### src/rtl/instr_mem_loader_pkg.sv
// Shared constants for the instruction-memory loader: MIPS opcodes, request
// class codes, loader FSM states and an I-type packing helper.
package loader_pkg;

    localparam logic [5:0] OP_R   = 6'b000000;
    localparam logic [5:0] OP_LW  = 6'b100011;
    localparam logic [5:0] OP_SW  = 6'b101011;
    localparam logic [5:0] OP_BEQ = 6'b000100;
    localparam logic [5:0] OP_J   = 6'b000010;

    localparam logic [2:0] CLS_R   = 3'd0;
    localparam logic [2:0] CLS_LW  = 3'd1;
    localparam logic [2:0] CLS_SW  = 3'd2;
    localparam logic [2:0] CLS_BEQ = 3'd3;
    localparam logic [2:0] CLS_J   = 3'd4;

    typedef enum logic [1:0] {
        ST_IDLE = 2'd0,
        ST_LOAD = 2'd1,
        ST_DONE = 2'd2
    } state_e;

    function automatic logic [31:0] enc_itype(input logic [5:0]  op,
                                              input logic [4:0]  rs,
                                              input logic [4:0]  rt,
                                              input logic [15:0] imm);
        return {op, rs, rt, imm};
    endfunction

endpackage

### src/rtl/instr_mem_loader_packer.sv
// Combinational packer: turns a symbolic request (class plus fields) into a
// 32-bit MIPS word and flags classes that have no encoding.
module instr_field_packer
    import loader_pkg::*;
(
    input  logic [2:0]  cls_i,
    input  logic [4:0]  rs_i,
    input  logic [4:0]  rt_i,
    input  logic [4:0]  rd_i,
    input  logic [5:0]  funct_i,
    input  logic [15:0] imm_i,
    input  logic [25:0] target_i,
    output logic [31:0] word_o,
    output logic        legal_o
);

    // Select the instruction format from the request class.
    always_comb begin
        word_o  = 32'h0000_0000;
        legal_o = 1'b1;
        case (cls_i)
            CLS_R:   word_o = {OP_R, rs_i, rt_i, rd_i, 5'b00000, funct_i};
            CLS_LW:  word_o = enc_itype(OP_LW, rs_i, rt_i, imm_i);
            CLS_SW:  word_o = enc_itype(OP_SW, rs_i, rt_i, imm_i);
            CLS_BEQ: word_o = enc_itype(OP_BEQ, rs_i, rt_i, imm_i);
            CLS_J:   word_o = {OP_J, target_i};
            default: legal_o = 1'b0;
        endcase
    end

endmodule

### src/rtl/instr_mem_loader.sv
// Sequential instruction-memory writer: accepts packed requests during a load
// session and issues one registered write per legal request at rising addresses.
module instr_mem_loader
    import loader_pkg::*;
#(
    parameter int ADDR_W    = 8,
    parameter int BASE_ADDR = 0
) (
    input  logic              clk,
    input  logic              rst_n,
    input  logic              start,
    input  logic              in_valid,
    output logic              in_ready,
    input  logic              in_last,
    input  logic [2:0]        cls,
    input  logic [4:0]        rs,
    input  logic [4:0]        rt,
    input  logic [4:0]        rd,
    input  logic [5:0]        funct,
    input  logic [15:0]       imm,
    input  logic [25:0]       target,
    output logic              im_we,
    output logic [ADDR_W-1:0] im_addr,
    output logic [31:0]       im_wdata,
    output logic              busy,
    output logic              done,
    output logic              err,
    output logic [ADDR_W:0]   count
);

    localparam logic [ADDR_W:0] BASE_PTR = (ADDR_W+1)'(BASE_ADDR);
    localparam logic [ADDR_W:0] ONE      = (ADDR_W+1)'(1);

    state_e            state_q;
    logic [ADDR_W:0]   ptr_q;
    logic [ADDR_W:0]   count_q;
    logic [ADDR_W-1:0] addr_q;
    logic [31:0]       wdata_q;
    logic              we_q;
    logic              done_q;
    logic              err_q;

    logic [31:0]       word_s;
    logic              legal_s;
    logic              full_s;
    logic              accept_s;

    instr_field_packer u_packer (
        .cls_i    (cls),
        .rs_i     (rs),
        .rt_i     (rt),
        .rd_i     (rd),
        .funct_i  (funct),
        .imm_i    (imm),
        .target_i (target),
        .word_o   (word_s),
        .legal_o  (legal_s)
    );

    // The pointer's top bit sets exactly when the last word address has been used.
    assign full_s   = ptr_q[ADDR_W];
    assign in_ready = (state_q == ST_LOAD) && !full_s;
    assign accept_s = in_valid && in_ready;

    // Session FSM, write pointer, word counter and registered write port.
    always_ff @(posedge clk or negedge rst_n) begin
        if (!rst_n) begin
            state_q <= ST_IDLE;
            ptr_q   <= '0;
            count_q <= '0;
            addr_q  <= '0;
            wdata_q <= 32'h0000_0000;
            we_q    <= 1'b0;
            done_q  <= 1'b0;
            err_q   <= 1'b0;
        end else begin
            we_q   <= 1'b0;
            done_q <= 1'b0;
            case (state_q)
                ST_IDLE: begin
                    if (start) begin
                        state_q <= ST_LOAD;
                        ptr_q   <= BASE_PTR;
                        count_q <= '0;
                        err_q   <= 1'b0;
                    end
                end
                ST_LOAD: begin
                    if (start) begin
                        ptr_q   <= BASE_PTR;
                        count_q <= '0;
                        err_q   <= 1'b0;
                    end else if (accept_s) begin
                        if (legal_s) begin
                            we_q    <= 1'b1;
                            addr_q  <= ptr_q[ADDR_W-1:0];
                            wdata_q <= word_s;
                            ptr_q   <= ptr_q + ONE;
                            count_q <= count_q + ONE;
                        end else begin
                            err_q <= 1'b1;
                        end
                        if (in_last) begin
                            state_q <= ST_DONE;
                            done_q  <= 1'b1;
                        end
                    end else if (in_valid && full_s) begin
                        err_q   <= 1'b1;
                        state_q <= ST_DONE;
                        done_q  <= 1'b1;
                    end
                end
                ST_DONE: state_q <= ST_IDLE;
                default: state_q <= ST_IDLE;
            endcase
        end
    end

    assign im_we    = we_q;
    assign im_addr  = addr_q;
    assign im_wdata = wdata_q;
    assign busy     = (state_q == ST_LOAD);
    assign done     = done_q;
    assign err      = err_q;
    assign count    = count_q;

endmodule
### config.mk
export PLATFORM = asap7
export DESIGN_NAME = instr_mem_loader
export DESIGN_NICKNAME = d
export VERILOG_FILES = /design/src/rtl/instr_mem_loader_pkg.sv /design/src/rtl/instr_mem_loader_packer.sv /design/src/rtl/instr_mem_loader.sv
export SDC_FILE = /design/constraint.sdc
export NUM_CORES = 1
export LEC_CHECK = 0
export BUFFER_PORTS_ARGS = -buffer_cell BUFx4_ASAP7_75t_R
export CAP_MARGIN = 20
export CELL_PAD_IN_SITES_DETAIL_PLACEMENT = 2
export CELL_PAD_IN_SITES_GLOBAL_PLACEMENT = 2
export CORE_MARGIN = 1
export CORE_UTILIZATION = 36
export CORNER = TC
export CTS_CLUSTER_SIZE = 16
export DETAILED_ROUTE_END_ITERATION = 12
export PLACE_DENSITY_LB_ADDON = 0.1
export SLEW_MARGIN = 25
export SYNTH_ARGS = -nofsm -noshare
export SYNTH_HDL_FRONTEND = slang
export SYNTH_HIERARCHICAL = 1
export SYNTH_MINIMUM_KEEP_SIZE = 0
export SYNTH_SLANG_ARGS = --single-unit
### constraint.sdc
# times in ps, capacitances in fF
create_clock -name clk -period 455 [get_ports clk]
set_clock_uncertainty 5 [all_clocks]
set_input_delay 22.75 -clock clk [delete_from_list [all_inputs] [get_ports clk]]
set_output_delay 22.75 -clock clk [all_outputs]
set_load 3 [all_outputs]
==> results.cfg, run 1 <==
[power_and_ir_drop]
power.leakage_nw = 56.33
worst_supply_voltage_drop_on_vdd_uv = 1819
powerDensity_nw_per_um2 = 7334

[die]
core_area_um2 = 143.7
die_w_um = 14.14
io_pins = 125
initial_utilization_pct = 36.90
die-area_um2 = 199.8
placement_row_count = 44
floorplan.die.height_um = 14.14

[timing]
timing.slew.headroom_pct = 54.76
finalCritPeriodShare_pct = 71.86
finalMaxSlewViolations = 0
timing.final.ws_setup_ps = 128.0
worst_slew_pin_slew_ps = 144.8
hold-worst-slack_ps = 7.873
timing.setup.tns_ps = 0
grt_setup_unrepaired = no
number_of_failing_setup_endpoints_in_the_final_timing_report = 0
post-route-min-period_ps = 327.0
max_freq_mhz = 3058
hold_viol_final = 0

[global_routing]
first_pass_grt_wire_length_um = 2146
grt_max_degree = 60
grt_usage_pct = 8.590
global_route.overflow_total = 0
first_global_vias = 4468

[placed_design]
numPortBuffers = 124
dp.final_hpwl_um = 986.6
final_estimated_routing_congestion_in_global_placement = 0.5381
dp_worst_setup_slack_ps = 113.8

[critical_path]
startpoint_type = flip-flop
reg2regPathDepth = 5
cpMaxStageDelayCell = DFFASRHQNx1
critPathKind = reg2reg
critical_path.max_stage_delay_ps = 78
critical_path.cell_chain = INVx1 -> OR4x1 -> BUFx3 -> OR3x1 -> AOI22x1
crit_path_end_kind = flip-flop
timing.critical_path.required_ps = 494
crit_fanout = 44
timing.critical_path.arrival_ps = 366
regToRegSetupSlack_ps = 128

[logic_synthesis]
yosysWarnings = 33
number_of_standard_cells_after_synthesis = 401
syn-cell-area_um2 = 53.03
synthDistinctLibCells = 31
syn-mean-instance-area_um2 = 0.1322
postSynthRegisterBits = 63
seq_area_frac_synth_pct = 45.04

[final_layout]
layout-area-overhead-vs-synth_pct = 33.16
n_fill_cell = 1029
antenna_fix_cells = 0
nNetsFinal = 651
final_layout_size_suffix_gt1_share_pct = 41.61
final_core_util_pct = 49.14
most_common_cell_after_layout_fill_and_taps_aside = BUFx4
most-common-layout-cells = BUFx4, DFFASRHQNx1, TIEHIx1

[routing]
route.antenna.remaining_nets = 0
drt-m2-wl_um = 454
routed-via-count = 4160
m4WireLength_um = 151
detail_route.wl_per_cell_um = 2.013
detail_route.wirelength_um = 1353
drt-pass1-iter-count = 2
route.detailed.vias_per_inst = 6.190
highest_layer = M5
drtIter0Drc = 62
post_route_drc = 0
route.m3.wl_um = 685

[outcome]
run_status = completed

[worst_hold_path]
path_class_of_the_lowest_slack_min_delay_path = in2reg
timing.hold.worst_path_depth = 4

[clocking]
tritoncts = built
num_cts_buffers = 9
h-tree-depth = 3
clock_sinks = 63
cts.repair_timing.setup_buffer_count = 0
cts_buffer_depth = 2
root_buffer_master = BUFx4
clk_pin_slew_ps = 22
insertion_delay_to_the_later_sink_of_the_worst_skew_pair_ps = 63

[flow_run]
drv_cap = 0
## worst max-delay path, delay by kind of cell, from the launching register on
| family | cells | cell delay [ps] |
|---|---|---|
| simple gates | 2 | 108 |
| buf+inv | 2 | 85 |
| compound gates | 1 | 18 |
| flops | 1 | 78 |
## layer usage
metal,global-route usage [%],up-vias
M7,0,-
M6,0,0
M5,3.047,0
M4,5.237,70
M3,18.27,223
M2,15.43,2275
M1,-,1592
## cells in the mapped netlist (all sizes together)
| cell | count | area, µm² |
|---|---|---|
| XOR2 | 2 | 0.3208 |
| AO21 | 71 | 6.357 |
| OA21 | 19 | 1.939 |
| AND3 | 39 | 3.412 |
| OR3 | 10 | 0.8748 |
| NOR2 | 6 | 0.5832 |
| OR4 | 5 | 0.5103 |
| AOI21 | 7 | 0.8165 |
| AO22 | 1 | 0.1312 |
| TIEHI | 1 | 0.04374 |
| OAI21 | 10 | 1.166 |
| BUF | 28 | 3.062 |
| OA31 | 1 | 0.2187 |
| AOI22 | 1 | 0.1458 |
| OAI22 | 1 | 0.1458 |
| OR5 | 2 | 0.2333 |
| NAND2 | 11 | 0.9623 |
| DFFASRHQN | 63 | 23.88 |
| NAND3 | 1 | 0.1604 |
| OR2 | 12 | 1.050 |
| TIELO | 1 | 0.04374 |
| INV | 61 | 2.726 |
| AO32 | 1 | 0.1312 |
| AND2 | 47 | 4.112 |
## state kept, by name, summed over array words and instances, names as in the netlist
signal and count:
count 9, im_we 1, err 1, state_q 2, ptr_q 9, done 1
im_wdata 32, im_addr 8
## stage by stage
stage / area [µm²] / total power, mW / instances
floorplan: 55.74 / 0.3107 / 463
global placement: 68.16 / 0.3832 / 650
detailed placement: 68.16 / 0.3860 / 650
CTS: 70.54 / 0.5218 / 671
global route: 70.61 / 0.5374 / 672
finish: 70.61 / 0.5178 / 672
## final timing paths
| check | end | start |
|---|---|---|
| max | ptr_q[7]$_DFFE_PN0P_ | state_q[1]$_DFFE_PN0P_ |
| min | ptr_q[8]$_DFFE_PN0P_ | start |
| max reg2reg | ptr_q[7]$_DFFE_PN0P_ | state_q[1]$_DFFE_PN0P_ |
| min reg2reg | count[8]$_DFFE_PN0P_ | count[8]$_DFFE_PN0P_ |
| max in group asynchronous | im_addr[3]$_DFFE_PN0P_ | rst_n |
| min in group asynchronous | count[0]$_DFFE_PN0P_ | rst_n |
## logic make-up (layout without fill, tap and decap cells)
| family | Yosys count | after routing | share of synthesized area, % |
|---|---|---|---|
| buffers and inverters | 89 | 210 | 10.92 |
| other | 2 | 64 | 0.1650 |
| XOR/XNOR | 2 | 2 | 0.6049 |
| AO/OA/AOI/OAI | 112 | 112 | 20.84 |
| flip-flops | 63 | 63 | 45.04 |
| AND/OR/NAND/NOR | 133 | 133 | 22.44 |
## power breakdown
group	switching (mW)	leakage (nW)	internal [mW]	total, mW
Combinational	0.0925	43.9	0.102	0.195
Clock	0.0597	2.51	0.0766	0.136
Sequential	0.0209	9.96	0.166	0.187
Total	0.173	56.3	0.345	0.518
## final cells by class
type	count	area [µm²]	area share (%)
sequential	63	23.88	33.82
multi-input combinational	247	23.27	32.95
timing repair buffer	134	13.43	19.02
tie	64	2.799	3.964
inverter	61	2.726	3.861
tap	88	2.566	3.634
clock buffer	14	1.852	2.622
clock inverter	1	0.08748	0.1239
## what timing repair did
item / 4_1_cts / 5_1_grt
setup endpoints to repair: 0 / 0
hold buffers: 6 / 1
endpoints found under the hold margin: 66 / 1
resized for setup: 0 / 0
No activity file was read; power rests on OpenSTA's default activity.
==> run 2, diff against run 1 <==
CORE_UTILIZATION = 33   (was 36)
clock period = 340 ps   (was 455 ps; I/O delays follow)
==> run 2 against run 1 <==
  * Sequential share of layout area decreased by 0.64 points
  * Flip-flop and latch count unchanged
  * Core utilization decreased by 3.3 points
  * Critical endpoint unchanged
  * Largest cell class unchanged
  * Largest power group unchanged
  * Highest routed layer unchanged
==> results.cfg, run 2 (synthesized netlist as in run 1, its figures left out) <==
[global_routing]
first_global_vias = 4477
global_route.overflow_total = 0
grt_max_degree = 48
grt_usage_pct = 8.161
first_pass_grt_wire_length_um = 2187

[power_and_ir_drop]
power.leakage_nw = 58.39
worst_supply_voltage_drop_on_vdd_uv = 2322
powerDensity_nw_per_um2 = 9477

[flow_run]
drv_cap = 0

[clocking]
h-tree-depth = 3
clk_pin_slew_ps = 22
ctsResizeCount = 0
num_cts_buffers = 9
clock_sinks = 63
root_buffer_master = BUFx4
cts_buffer_depth = 2
tritoncts = built
insertion_delay_to_the_later_sink_of_the_worst_skew_pair_ps = 62

[critical_path]
cp.depth = 5
regToRegSetupSlack_ps = 48
critical_path.cell_chain = INVx1 -> OR4x1 -> BUFx6f -> OR3x1 -> AOI22x1
timing.critical_path.required_ps = 378
regToRegStartpoint = state_q[1]$_DFFE_PN0P_
critical-path-top-delay-family = simple AND/OR/NAND/NOR gates
critPathKind = reg2reg
worstSetupStartpoint = state_q[1]$_DFFE_PN0P_
timing.critical_path.to = ptr_q[7]$_DFFE_PN0P_
reg2regPathDepth = 5
crit_fanout = 26
critical_path_buf_inv_count = 2
startpoint_type = flip-flop
cpMaxStageDelayCell = DFFASRHQNx1
crit_path_end_kind = flip-flop
critical_path.max_stage_delay_ps = 77
timing.critical_path.arrival_ps = 330
worst_r2r_endpoint = ptr_q[7]$_DFFE_PN0P_

[routing]
drt-pass1-iter-count = 4
post_route_drc = 0
route.m3.wl_um = 694
detail_route.wl_per_cell_um = 2.025
detail_route.wirelength_um = 1393
routed-via-count = 4262
route.antenna.remaining_nets = 0
drt-m2-wl_um = 479
m4WireLength_um = 152
highest_layer = M5
drtIter0Drc = 75
route.detailed.vias_per_inst = 6.195

[final_layout]
final_core_util_pct = 45.87
antenna_fix_cells = 0
most_common_cell_after_layout_fill_and_taps_aside = BUFx4
nNetsFinal = 662
most-common-layout-cells = BUFx4, DFFASRHQNx1, TIEHIx1
footprint_of_the_multi_input_gates_um2 = 23.27
ff_latch_area_um2 = 23.88
largest_register_ff_count = 32
final_layout_size_suffix_gt1_share_pct = 42.79
instances_no_fill = 688
n_fill_cell = 1096
layout-area-overhead-vs-synth_pct = 35.74

[placed_design]
placed_cells = 660
dp_worst_setup_slack_ps = 40.02
numPortBuffers = 124
dp.final_hpwl_um = 1025
final_estimated_routing_congestion_in_global_placement = 0.5375

[timing]
grt_setup_unrepaired = no
timing.slew.headroom_pct = 69.60
finalCritPeriodShare_pct = 85.89
timing.setup.tns_ps = 0
timing.final.ws_setup_ps = 47.98
number_of_failing_setup_endpoints_in_the_final_timing_report = 0
worst_slew_pin_slew_ps = 97.29
post-route-min-period_ps = 292.0
hold_viol_final = 0
finalMaxSlewViolations = 0
max_freq_mhz = 3424

[die]
floorplan.die.height_um = 14.68
initial_utilization_pct = 33.79
core_area_um2 = 156.9
placement_row_count = 46
die-area_um2 = 215.4
io_pins = 125
die_w_um = 14.68

[outcome]
run_status = completed

[worst_hold_path]
path_class_of_the_lowest_slack_min_delay_path = in2reg
==> run 2: worst min-delay path by stage <==
| stage | startpoint | endpoint | slack, ps | cells past startpoint |
|---|---|---|---|---|
| after floorplan | rst_n | count[0]$_DFFE_PN0P_ | -9 | 0 |
| after global placement | rst_n | im_wdata[19]$_DFFE_PN0P_ | 45 | 1 |
| after detailed placement | rst_n | im_wdata[19]$_DFFE_PN0P_ | 47 | 1 |
| after CTS | start | ptr_q[8]$_DFFE_PN0P_ | 0.7 | 4 |
| after global routing | start | ptr_q[8]$_DFFE_PN0P_ | 0.8 | 4 |
| final | start | ptr_q[8]$_DFFE_PN0P_ | 3 | 4 |
==> run 2: repair_timing <==
item | in CTS | in global routing
endpoints found under the setup margin | 0 | 0
setup buffers | 0 | 0
endpoints found under the hold margin | 68 | 0
hold buffers | 10 | 0
==> run 2: layout make-up <==
type | count | area share (%)
inverters | 61 | 3.788
well taps | 92 | 3.727
repair buffers | 145 | 20.74
clock buffers | 14 | 2.147
flip-flops and latches | 63 | 33.18
multi-input cells | 247 | 32.33
tie cells | 64 | 3.889
clock inverters | 2 | 0.2026
==> run 2: power by group <==
| part | switching (mW) | internal, mW | leakage [nW] | total [mW] |
|---|---|---|---|---|
| sequential | 0.0236 | 0.222 | 9.96 | 0.245 |
| clock | 0.0811 | 0.0828 | 2.05 | 0.164 |
| combinational | 0.130 | 0.143 | 46.4 | 0.273 |
==> run 2: stage by stage <==
| stage | power (mW) | hold WS, ps | area (µm²) |
|---|---|---|---|
| floorplan | 0.4158 | -9.163 | 55.74 |
| global placement | 0.5177 | 45.35 | 69.04 |
| detailed placement | 0.5216 | 47.24 | 69.04 |
| CTS | 0.6861 | 0.7338 | 71.46 |
| global route | 0.7090 | 0.8099 | 71.98 |
| finish | 0.6822 | 2.707 | 71.98 |
==> run 2: worst reg2reg max path, stage delays in order, from the launching register on <==
cell and delay (ps):
DFFASRHQNx1 77, INVx1 31, OR4x1 59, BUFx6f 39
OR3x1 42, AOI22x1 19
==> run 2: layer usage <==
metal	up-vias	GRT usage, %
M1	1615	-
M4	79	4.523
M6	0	0
M7	-	0
M2	2333	15.25
M3	235	16.82
M5	0	3.336
